$ cat src/rtl/sha3_sponge_ctrl.sv
// -----------------------------------------------------------------------------
// sha3_sponge_ctrl
// Sequencer for a SHA3 sponge datapath. It carries no data. It steers the
// state register and round logic through four phases:
//   absorb  - gives the rate word index for XOR of the incoming stream word
//   pad     - gives the pad10*1 strobes (0x06 on the first pad word, 0x80 on
//             the last rate word)
//   permute - gives NUM_ROUNDS consecutive round enables and the round index
//   squeeze - runs the digest-word output handshake
// Ports:
//   ACLK, ARESET          clock and synchronous active-high reset
//   s_tvalid/s_tlast      message stream in; s_tready accepts a word
//   state_clr             1-cycle pulse that clears the sponge state
//   absorb_en             XOR s_tdata into rate word word_idx
//   pad_en/pad_first/
//   pad_last              padding strobes for rate word word_idx
//   word_idx              rate word index for absorb/pad
//   round_en/round_idx    Keccak round enable and round constant index
//   m_tvalid/m_tlast      digest stream out; m_tready comes from the sink
//   out_idx               digest word index
//   busy/done             busy while not idle; done pulses after the last digest beat
// -----------------------------------------------------------------------------
module sha3_sponge_ctrl #(
  parameter int DATA_WIDTH = 16,
  parameter int RATE_WORDS = 68,
  parameter int NUM_ROUNDS = 24,
  parameter int OUT_WORDS  = 16
) (
  input  logic                          ACLK,
  input  logic                          ARESET,
  input  logic                          s_tvalid,
  input  logic                          s_tlast,
  output logic                          s_tready,
  output logic                          state_clr,
  output logic                          absorb_en,
  output logic                          pad_en,
  output logic                          pad_first,
  output logic                          pad_last,
  output logic [$clog2(RATE_WORDS)-1:0] word_idx,
  output logic                          round_en,
  output logic [4:0]                    round_idx,
  output logic                          m_tvalid,
  output logic                          m_tlast,
  input  logic                          m_tready,
  output logic [$clog2(OUT_WORDS)-1:0]  out_idx,
  output logic                          busy,
  output logic                          done
);

  localparam int WIDX_W = $clog2(RATE_WORDS);
  localparam int OIDX_W = $clog2(OUT_WORDS);
  localparam logic [WIDX_W-1:0] RATE_LAST  = WIDX_W'(RATE_WORDS - 1);
  localparam logic [4:0]        ROUND_LAST = 5'(NUM_ROUNDS - 1);
  localparam logic [OIDX_W-1:0] OUT_LAST   = OIDX_W'(OUT_WORDS - 1);

  // The digest must fit in one rate block because there is no re-permute.
  // The datapath also expects whole 16-bit words.
  if (RATE_WORDS < OUT_WORDS || DATA_WIDTH != 16) begin : g_cfg_err
    $error("sha3_sponge_ctrl: unsupported parameter set");
  end

  typedef enum logic [2:0] {
    ST_IDLE    = 3'd0,
    ST_ABSORB  = 3'd1,
    ST_PAD     = 3'd2,
    ST_PERMUTE = 3'd3,
    ST_SQUEEZE = 3'd4
  } state_t;

  state_t              state, state_nxt;
  logic [WIDX_W-1:0]   word_idx_nxt;
  logic [4:0]          round_idx_nxt;
  logic [OIDX_W-1:0]   out_idx_nxt;
  logic                pad_pending, pad_pending_nxt;  // message ended on a full block; pad block follows
  logic                last_block, last_block_nxt;    // the padded block is absorbed; squeeze after permute
  logic                pad_first_q, pad_first_nxt;    // the next PAD cycle is the first one
  logic                done_q, done_nxt;

  // State and counter registers
  always_ff @(posedge ACLK) begin
    if (ARESET) begin
      state       <= ST_IDLE;
      word_idx    <= '0;
      round_idx   <= 5'd0;
      out_idx     <= '0;
      pad_pending <= 1'b0;
      last_block  <= 1'b0;
      pad_first_q <= 1'b0;
      done_q      <= 1'b0;
    end else begin
      state       <= state_nxt;
      word_idx    <= word_idx_nxt;
      round_idx   <= round_idx_nxt;
      out_idx     <= out_idx_nxt;
      pad_pending <= pad_pending_nxt;
      last_block  <= last_block_nxt;
      pad_first_q <= pad_first_nxt;
      done_q      <= done_nxt;
    end
  end

  // Next-state and counter update logic
  always_comb begin
    state_nxt       = state;
    word_idx_nxt    = word_idx;
    round_idx_nxt   = round_idx;
    out_idx_nxt     = out_idx;
    pad_pending_nxt = pad_pending;
    last_block_nxt  = last_block;
    pad_first_nxt   = 1'b0;
    done_nxt        = 1'b0;
    case (state)
      ST_IDLE: begin
        pad_pending_nxt = 1'b0;
        last_block_nxt  = 1'b0;
        if (s_tvalid) begin
          state_nxt = ST_ABSORB;
        end else begin
          state_nxt = ST_IDLE;
        end
      end
      ST_ABSORB: begin
        if (s_tvalid) begin
          if (word_idx == RATE_LAST) begin
            // A full block ends a message: the pad block is still owed after the permute.
            word_idx_nxt    = '0;
            pad_pending_nxt = s_tlast;
            state_nxt       = ST_PERMUTE;
          end else begin
            word_idx_nxt = word_idx + 1'b1;
            if (s_tlast) begin
              pad_first_nxt = 1'b1;
              state_nxt     = ST_PAD;
            end else begin
              state_nxt = ST_ABSORB;
            end
          end
        end else begin
          state_nxt = ST_ABSORB;
        end
      end
      ST_PAD: begin
        if (word_idx == RATE_LAST) begin
          word_idx_nxt   = '0;
          last_block_nxt = 1'b1;
          state_nxt      = ST_PERMUTE;
        end else begin
          word_idx_nxt = word_idx + 1'b1;
          state_nxt    = ST_PAD;
        end
      end
      ST_PERMUTE: begin
        if (round_idx == ROUND_LAST) begin
          round_idx_nxt = 5'd0;
          if (pad_pending) begin
            pad_pending_nxt = 1'b0;
            pad_first_nxt   = 1'b1;
            state_nxt       = ST_PAD;
          end else if (last_block) begin
            state_nxt = ST_SQUEEZE;
          end else begin
            state_nxt = ST_ABSORB;
          end
        end else begin
          round_idx_nxt = round_idx + 5'd1;
          state_nxt     = ST_PERMUTE;
        end
      end
      ST_SQUEEZE: begin
        if (m_tready) begin
          if (out_idx == OUT_LAST) begin
            out_idx_nxt    = '0;
            last_block_nxt = 1'b0;
            done_nxt       = 1'b1;
            state_nxt      = ST_IDLE;
          end else begin
            out_idx_nxt = out_idx + 1'b1;
            state_nxt   = ST_SQUEEZE;
          end
        end else begin
          state_nxt = ST_SQUEEZE;
        end
      end
      default: begin
        state_nxt = ST_IDLE;
      end
    endcase
  end

  // Output decode from registered state
  always_comb begin
    s_tready  = (state == ST_ABSORB);
    absorb_en = s_tvalid & s_tready;
    // The reset gate keeps state_clr quiet while ARESET is held with s_tvalid high.
    state_clr = (state == ST_IDLE) & s_tvalid & ~ARESET;
    pad_en    = (state == ST_PAD);
    pad_first = (state == ST_PAD) & pad_first_q;
    pad_last  = (state == ST_PAD) & (word_idx == RATE_LAST);
    round_en  = (state == ST_PERMUTE);
    m_tvalid  = (state == ST_SQUEEZE);
    m_tlast   = (state == ST_SQUEEZE) & (out_idx == OUT_LAST);
    busy      = (state != ST_IDLE);
    done      = done_q;
  end

endmodule

$ cat config.mk
export PLATFORM = asap7
export DESIGN_NAME = sha3_sponge_ctrl
export DESIGN_NICKNAME = d
export VERILOG_FILES = /design/src/rtl/sha3_sponge_ctrl.sv
export SDC_FILE = /design/constraint.sdc
export NUM_CORES = 1
export LEC_CHECK = 0
export BUFFER_PORTS_ARGS = -buffer_cell BUFx2_ASAP7_75t_R
export CORE_MARGIN = 1
export CORE_UTILIZATION = 40
export CORNER = WC
export DETAILED_ROUTE_END_ITERATION = 10
export PLACE_DENSITY = 0.65
export REMOVE_ABC_BUFFERS = 1
export SLEW_MARGIN = 20
export SYNTH_ARGS = -nofsm -noshare
export SYNTH_HDL_FRONTEND = slang
export SYNTH_SLANG_ARGS = --single-unit
$ cat constraint.sdc
# times in ps, capacitances in fF
create_clock -name ACLK -period 764 [get_ports ACLK]
set_clock_uncertainty 15 [all_clocks]
set_input_delay 114.6 -clock ACLK [delete_from_list [all_inputs] [get_ports ACLK]]
set_output_delay 114.6 -clock ACLK [all_outputs]
set_load 2 [all_outputs]
# Word level (Yosys, flattened, before mapping)
# Cells that the tools add are included.
# classes
addsub,3
eq_ne,13
muxes,31
bitwise_logic,9
reduce_logical,10
# ops
op,count
$mux W3,6
$pmux W3 S5,1
$mux W1,14
$mux W7,2
$pmux W7 S2,1
$ne A2 B1 Y1 const B,5
$reduce_bool A3 Y1,3
$reduce_and A4 Y1,2
$add A7 B1 Y7 const B,1
$eq A7 B7 Y1 const B,1
$and A1 B1 Y1,6
$eq A3 B2 Y1 const B,2
$pmux W1 S3,2
$add A5 B1 Y5 const B,1
$eq A5 B5 Y1 const B,1
$mux W5,1
$add A4 B1 Y4 const B,1
$eq A4 B4 Y1 const B,1
$mux W2,2
$mux W4,1
$reduce_and A2 Y1,2
$eq A3 B1 Y1 const B,1
$eq A3 B3 Y1 const B,1
$logic_not A3 Y1,1
5 further kinds,7
# word_totals
regBits,23
input_bits,5
out_inout_bits,27
wordCells,74

# Logic depth before layout (Yosys ltp)
# Gate-level depths: netlist (run 1).
# depth
ltp_word,4
depth_mapped,9
depth_no_buf,6

# Worst setup path after synthesis (run 1)
# Ideal clock, no wire load.
# synth_path
path_type,reg2out
from,reg state[0]
to,out pad_last
arrival_ps,279.3
t_required_ps,634.4
setup_slack_ps,355.1
path_stages_with_launch,8
path_buffers,3
cell_sequence,DFFHQNx1 -> BUFx6f -> INVx2 -> OR3x1 -> BUFx6f -> INVx8 -> AND3x1 -> BUFx6f
# synth_via
elab_chain_len,2
# synth_rtl
item,line,source
start: declaration,70,"state_t state, state_nxt;"
start signal: assignment,91,state <= state_nxt;
$eq A3 B2 Y1,-,
net pad_en,36,"output logic pad_en,"
$and A1 B1 Y1,198,pad_last = (state == ST_PAD) & (word_idx == RATE_LAST);
end: declaration,38,"output logic pad_last,"
# The timed path passes the listed nets, and every way through them passes these cells.

# Worst setup path after layout (run 1)
# layout_path
from,reg state[2]
to,out pad_last
# layout_via
elab_chain_len,2
# layout_rtl
item,line
$eq A3 B2 Y1,198
$and A1 B1 Y1,198
# Every way passes these cells.

==> results.json, run 1 <==
{
  "status": "finished, final reports clean",
  "synthCells": 161,
  "async_reset_ff_frac": 0,
  "yosys-top-cells-area": "DFFHQNx1 (35%), INVx1 (5.9%), AND3x1 (5.5%)",
  "overflow": 0,
  "crit_buf_inv": 3,
  "totalWireLength_um": 368,
  "critPathLaunchType": "register",
  "layout-drive-gt1-share": 0.369,
  "post-route-drc-count": 0,
  "portBuffers": 31,
  "nets": 193,
  "cts_max_level": 1,
  "cts.reportedPaths.clkPinSlew_ps": 60,
  "grt_setup_unrepaired": "false",
  "required_ps": 634,
  "maxSlewHeadroom": 0.370,
  "ys_warn_count": 1,
  "antenna_cells": 0,
  "vias_per_cell": 6.11,
  "min_period_ps": 629,
  "cp_slowest_cell": "DFFHQNx1",
  "syn_area_um2": 19.2,
  "irDropWorstVdd_uv": 514,
  "die_width_um": 8.93,
  "synthTopCellsByCount": "INVx1 (26), DFFHQNx1 (23), AND3x1 (12), AND2x2 (11), AO21x1 (11)",
  "start_util": 0.415,
  "finalCritPeriodShare": 0.823,
  "power_uw": 49.9,
  "r2r_slack_ps": 261,
  "post-cts-setup-buffers": 0,
  "dp_slack_ps": 230,
  "synth_area_per_cell_um2": 0.119,
  "cts_tree": "built",
  "die_h_um": 8.93,
  "crit_family": "simple AND/OR/NAND/NOR gates",
  "cap_violations": 0,
  "cts_buffers": 3,
  "yosysMostFrequentCell": "INVx1",
  "synth-seq-cells": 23,
  "detail-route-antenna-nets": 0,
  "ys_seq_area_frac": 0.349,
  "first_iter_violations": 8,
  "wl_per_cell_um": 1.55,
  "hp-class": "in2reg",
  "leakage_uw": 0.308,
  "grt_max_degree": 20,
  "crit_fanout": 12,
  "postCtsHoldBufs": 0,
  "finalHoldViolations": 0,
  "fmax_mhz": 1590,
  "crit_chain": "INVx1 > OR3x1 > INVx8 > AND3x1 > BUFx2",
  "place.gp.congestion": 0.496,
  "critical_path_class": "reg2out",
  "cp.arrival_ps": 499,
  "insertion_delay_ps": 72,
  "firstDrtPassIters": 2,
  "fin_ws_ps": 135,
  "power_density_nw_per_um2": 2230,
  "endpoint_kind": "primary output",
  "grt_pass1_vias": 1385,
  "dp_hpwl_um": 288,
  "ioPinCount": 32,
  "cts_root_buf": "BUFx2",
  "row_count": 25,
  "core-area_um2": 46.3,
  "num_vias": 1447,
  "synthFlopType": "DFFHQNx1",
  "setup_viol": 0,
  "maxSlewViolCount": 0,
  "grt_pass1_wl_um": 593,
  "dp_cells": 233,
  "synth_top_area_frac": 0.349,
  "clock_sinks": 23,
  "syn2layout_area_growth_pct": 16.3,
  "fin_tns_setup_ps": 0,
  "cts-resized-gates": 0,
  "fp.dieArea_um2": 79.8,
  "track_usage": 0.0586,
  "fin_cells": 237,
  "cpPeakStageDelay_ps": 145,
  "synth_area_leader_cell": "DFFHQNx1",
  "clock_path_buffers": 2,
  "worst_pin_slew_ps": 202,
  "ys_types": 27
}
==> power by group <==
part | internal, µW | switching (µW) | leakage [µW]
Clock | 4.16 | 8.32 | 0.00377
Sequential | 28.6 | 0.866 | 0.0583
Combinational | 3.55 | 4.06 | 0.246
Total | 36.3 | 13.2 | 0.308
==> routing by layer <==
metal  part of all wire  wire length (µm)  up-vias  GRT usage
M3                 0.47               172       78      0.114
M7                    0                 0        -          0
M1                    -                 -      586          -
M6                    0                 0        0          0
M5                0.043                16        0     0.0258
M2                 0.40               149      761      0.124
M4                0.079                29       22     0.0215
==> worst reg2reg max path, delay by kind of cell, from the launching register on <==
kind	cells	stage delay [ps]
DFF	1	145
AOI/OAI and AO/OA	1	26
and+or+nand+nor	3	218
buffers and inverters	2	87
==> cell families after synthesis <==
group                     Yosys count  synth area share
AOI/OAI and AO/OA                  32             0.180
buffers and inverters              38             0.118
and+or+nand+nor                    62             0.303
xor gates and xnor gates            6            0.0501
DFF                                23             0.349
==> cell type report <==
cell class	instances	area, µm²
sequential	23	6.71
tap	50	1.46
inverter	29	1.40
multi-input combinational	100	10.2
fill	268	23.9
timing repair buffer	31	2.26
clock buffer	4	0.292
==> worst paths after layout <==
path / startpoint / to / cells after the start
worst max register to register: state[2] / last_block / 6
worst min-delay path: m_tready / done / 2
worst min register to register: word_idx[5] / word_idx[5] / 2
worst max-delay path: state[2] / pad_last / 5
==> stage by stage <==
step | hold slack [ps] | area, µm² | utilization
after floorplan | 88.1 | 18.3 | -
after global placement | 92.9 | 22.1 | 0.477
after detailed placement | 93.9 | 22.1 | 0.477
final | 44.1 | 22.4 | 0.483
after CTS | 42.4 | 22.4 | 0.483
after global routing | 37.2 | 22.4 | 0.483
==> sequential cells by signal, indices dropped and copies added, names as in the netlist <==
register / flops
word_idx: 7
round_idx: 5
out_idx: 4
state: 3
done: 1
last_block: 1
pad_first_q: 1
pad_pending: 1
==> cells in the final DEF (no fill, tap or decap), types with 2 or more instances in the layout <==
cell / n
AO21x1: 11
NOR2x1: 9
AND4x1: 5
OA21x2: 6
BUFx2: 35
OAI21x1: 7
INVx1: 26
OA211x2: 3
XNOR2x2: 6
NAND2x1: 9
AND3x1: 12
DFFHQNx1: 23
OR4x1: 4
OR3x1: 8
INVx2: 2
AND2x2: 11
Power figures use the tool's default switching activity.
==> run 2: changes to the inputs <==
- PLACE_DENSITY: 0.65 -> 0.67
- clock period: 764 -> 560 ps (I/O delays scaled with it)
==> results.json, run 2 (synthesis results as in run 1) <==
{
  "clock_sinks": 23,
  "irDropWorstVdd_uv": 988,
  "min_from": "m_tready",
  "r2r_start": "state[0]",
  "leakage_uw": 0.311,
  "layout-drive-gt1-share": 0.376,
  "syn2layout_area_growth_pct": 17.1,
  "critical_path_class": "reg2out",
  "holdWs_ps": 16.3,
  "endpoint_kind": "primary output",
  "crit_chain": "INVx2 > OR3x1 > INVx8 > AND3x1 > BUFx2",
  "maxSlewViolCount": 0,
  "hold_depth": 2,
  "worst-path-stages": 5,
  "clock_path_buffers": 2,
  "worst_pin_slew_ps": 142,
  "row_count": 25,
  "grt_pass1_wl_um": 588,
  "status": "finished, final reports clean",
  "fmax_mhz": 1860,
  "post-route-drc-count": 0,
  "post-cts-setup-buffers": 0,
  "track_usage": 0.0579,
  "critPathLaunchType": "register",
  "crit_path_start": "state[0]",
  "cts_max_level": 1,
  "crit_family": "simple AND/OR/NAND/NOR gates",
  "cap_violations": 0,
  "r2r_slack_ps": 118,
  "setup_viol": 0,
  "start_util": 0.415,
  "min_period_ps": 536,
  "layout_commonest_cell": "BUFx2",
  "postCtsHoldBufs": 0,
  "ioPinCount": 32,
  "finalHoldViolations": 0,
  "nets": 195,
  "cts-resized-gates": 0,
  "largest_register_ffs": 7,
  "largest_register": "word_idx",
  "portBuffers": 31,
  "cts_buffers": 3,
  "die_h_um": 8.93,
  "grt_max_degree": 15,
  "totalWireLength_um": 357,
  "num_vias": 1416,
  "grt_pass1_vias": 1373,
  "place.gp.congestion": 0.505,
  "overflow": 0,
  "cts_root_buf": "BUFx2",
  "vias_per_cell": 5.92,
  "maxSlewHeadroom": 0.557,
  "reg2regPathDepth": 6,
  "grt_setup_unrepaired": "false",
  "cts_tree": "built",
  "crit_fanout": 7,
  "power_density_nw_per_um2": 3020,
  "holdPathEnd": "done",
  "dp_hpwl_um": 287,
  "cp_slowest_cell": "DFFHQNx1",
  "hp-class": "in2reg",
  "wl_per_cell_um": 1.49,
  "die_width_um": 8.93,
  "final_util": 0.486,
  "antenna_cells": 0,
  "required_ps": 461,
  "core-area_um2": 46.3,
  "first_iter_violations": 21,
  "r2r-end": "last_block",
  "insertion_delay_ps": 72,
  "detail-route-antenna-nets": 0,
  "finalCritPeriodShare": 0.958,
  "crit_buf_inv": 3,
  "cpPeakStageDelay_ps": 128,
  "firstDrtPassIters": 3,
  "final_cell_mix": "BUFx2 (37), INVx1 (26), DFFHQNx1 (23)",
  "fin_tns_setup_ps": 0,
  "cp.arrival_ps": 437,
  "cts.reportedPaths.clkPinSlew_ps": 58,
  "largest_registers": "word_idx x7, round_idx x5, out_idx x4",
  "fp.dieArea_um2": 79.8
}
==> run 2: area by class of cell <==
| cell class | count | area (µm²) |
|---|---|---|
| sequential | 23 | 6.71 |
| multi-input combinational | 100 | 10.2 |
| fill | 262 | 23.8 |
| clock buffer | 4 | 0.292 |
| timing repair buffer | 33 | 2.41 |
| inverter | 29 | 1.40 |
| tap | 50 | 1.46 |
==> run 2: worst max path at each step <==
stage                            end
after floorplan           last_block
after global placement      pad_last
after detailed placement    pad_last
after CTS                   pad_last
after global routing        pad_last
final                       pad_last
==> run 2: metrics by stage <==
step / area [µm²] / worst slack, ps / std cells / power [µW]
finish: 22.5 / 23.8 / 239 / 67.8
global route: 22.5 / 4.81 / 239 / 70.3
CTS: 22.5 / 21.1 / 239 / 68.5
detailed placement: 22.2 / 113 / 235 / 52.7
global placement: 22.2 / 122 / 235 / 52.7
floorplan: 18.3 / 79.2 / 152 / 49.7
==> run 2: per-layer routing <==
layer  routed length (µm)  vias to the layer above  global-route usage  part of all wire
M6                      0                        0                   0                 0
M5                     16                        0              0.0247             0.045
M7                      0                        -                   0                 0
M2                    143                      739               0.124              0.40
M3                    172                       63               0.114              0.48
M1                      -                      590                   -                 -
M4                     25                       24              0.0189             0.070
==> run 2: report_power, final <==
part	switching, µW	total (µW)	internal (µW)
Combinational	5.61	10.8	4.90
Sequential	1.14	40.2	39.0
Clock	11.2	16.8	5.68
Total	17.9	67.8	49.6
==> run 3: changes to the inputs <==
- RECOVER_POWER: not set -> 50
==> results.json, run 3 (synthesis results as in run 1) <==
{
  "vias_per_cell": 5.92,
  "dp_slack_ps": 113,
  "core-area_um2": 46.3,
  "m4WireLength_um": 29,
  "p_comb_frac": 0.158,
  "largest_registers": "word_idx x7, round_idx x5, out_idx x4",
  "maxSlewHeadroom": 0.559,
  "critPathLaunchType": "register",
  "power_frac_seq": 0.593,
  "fmax_mhz": 1860,
  "cts_buffers": 3,
  "clock_sinks": 23,
  "setup_viol": 0,
  "required_ps": 461,
  "cts-resized-gates": 0,
  "grtUsagem2": 0.124,
  "pwr-share-clk": 0.249,
  "wl_per_cell_um": 1.48,
  "post-cts-setup-buffers": 0,
  "num_vias": 1414,
  "insertion_delay_ps": 72,
  "cts.reportedPaths.clkPinSlew_ps": 58,
  "fill_cells": 263,
  "fin_tns_setup_ps": 0,
  "power_density_nw_per_um2": 3020,
  "holdWs_ps": 16.0,
  "place.gp.congestion": 0.505,
  "hp-class": "in2reg",
  "m3_usage": 0.114,
  "finalHoldViolations": 0,
  "cts_max_level": 1,
  "p_sw_frac": 0.264,
  "grt_pass1_vias": 1373,
  "clock_path_buffers": 2,
  "r2r_slack_ps": 118,
  "largest_register": "word_idx",
  "wl_m2_um": 139,
  "wl_m3_um": 168,
  "worst_pin_slew_ps": 141,
  "die_h_um": 8.93,
  "irDropWorstVdd_uv": 988,
  "min_period_ps": 537,
  "layout_commonest_cell": "BUFx2",
  "postCtsHoldBufs": 0,
  "fin_area_um2": 22.5,
  "cp.arrival_ps": 438,
  "p_int_uw": 49.6,
  "grt_pass1_wl_um": 588,
  "crit_fanout": 7,
  "detail-route-antenna-nets": 0,
  "fp.dieArea_um2": 79.8,
  "row_count": 25,
  "cts_tree": "built",
  "ioPinCount": 32,
  "status": "finished, final reports clean",
  "totalWireLength_um": 354,
  "first_iter_violations": 25,
  "endpoint_kind": "primary output",
  "start_util": 0.415,
  "post-route-drc-count": 0,
  "finalCritPeriodShare": 0.960,
  "m4_usage": 0.0189,
  "dp_hpwl_um": 287,
  "syn2layout_area_growth_pct": 17.0,
  "final_cell_mix": "BUFx2 (37), INVx1 (26), DFFHQNx1 (23)",
  "grt_max_degree": 15,
  "track_usage": 0.0579,
  "cts_root_buf": "BUFx2",
  "nets": 195,
  "largest_register_ffs": 7,
  "fin_ws_ps": 22.6,
  "grt_setup_unrepaired": "false",
  "cap_violations": 0,
  "layout-drive-gt1-share": 0.370,
  "place_area_um2": 22.2,
  "gr-max-usage-layer": "M2",
  "antenna_cells": 0,
  "die_width_um": 8.93,
  "firstDrtPassIters": 3,
  "maxSlewViolCount": 0,
  "leakage_uw": 0.310,
  "critical_path_class": "reg2out",
  "netSwitchingPower_uw": 17.9,
  "power_uw": 67.8,
  "overflow": 0,
  "portBuffers": 31
}
## run 3: power groups by stage
stage	sequential [µW]	combinational, µW	clock [µW]
floorplan	41.8	7.91	0
global placement	41.9	10.8	0
detailed placement	41.9	10.8	0
CTS	40.3	10.8	17.4
global route	40.4	11.3	18.6
finish	40.2	10.7	16.9
## run 3: worst max-delay path, stage by stage (launching register included)
cell and delay, ps:
DFFHQNx1 128, INVx2 24, OR3x1 92, INVx8 23
AND3x1 55, BUFx2 42
## run 3: per-layer routing
layer  up-vias  share of wire
M3          74           0.47
M5           0          0.045
M4          23          0.082
M7           -              0
M2         727           0.39
M6           0              0
M1         590              -
## run 3: final cells by class
class | count | area [µm²] | share of cell area
multi-input combinational | 100 | 10.2 | 0.455
sequential | 23 | 6.71 | 0.298
timing repair buffer | 33 | 2.41 | 0.107
tap | 50 | 1.46 | 0.0649
inverter | 29 | 1.40 | 0.0623
clock buffer | 4 | 0.292 | 0.0130
## run 3: path summary, 6_finish.rpt
path	from	end	cells past startpoint
max	state[0]	pad_last	5
min reg2reg	word_idx[5]	word_idx[5]	2
min	m_tready	done	2
max reg2reg	state[0]	last_block	6
## run 3: metrics by stage
stage | utilization | instances
final | 0.486 | 239
after global routing | 0.486 | 239
after floorplan | - | 152
after detailed placement | 0.480 | 235
after CTS | 0.486 | 239
after global placement | 0.480 | 235
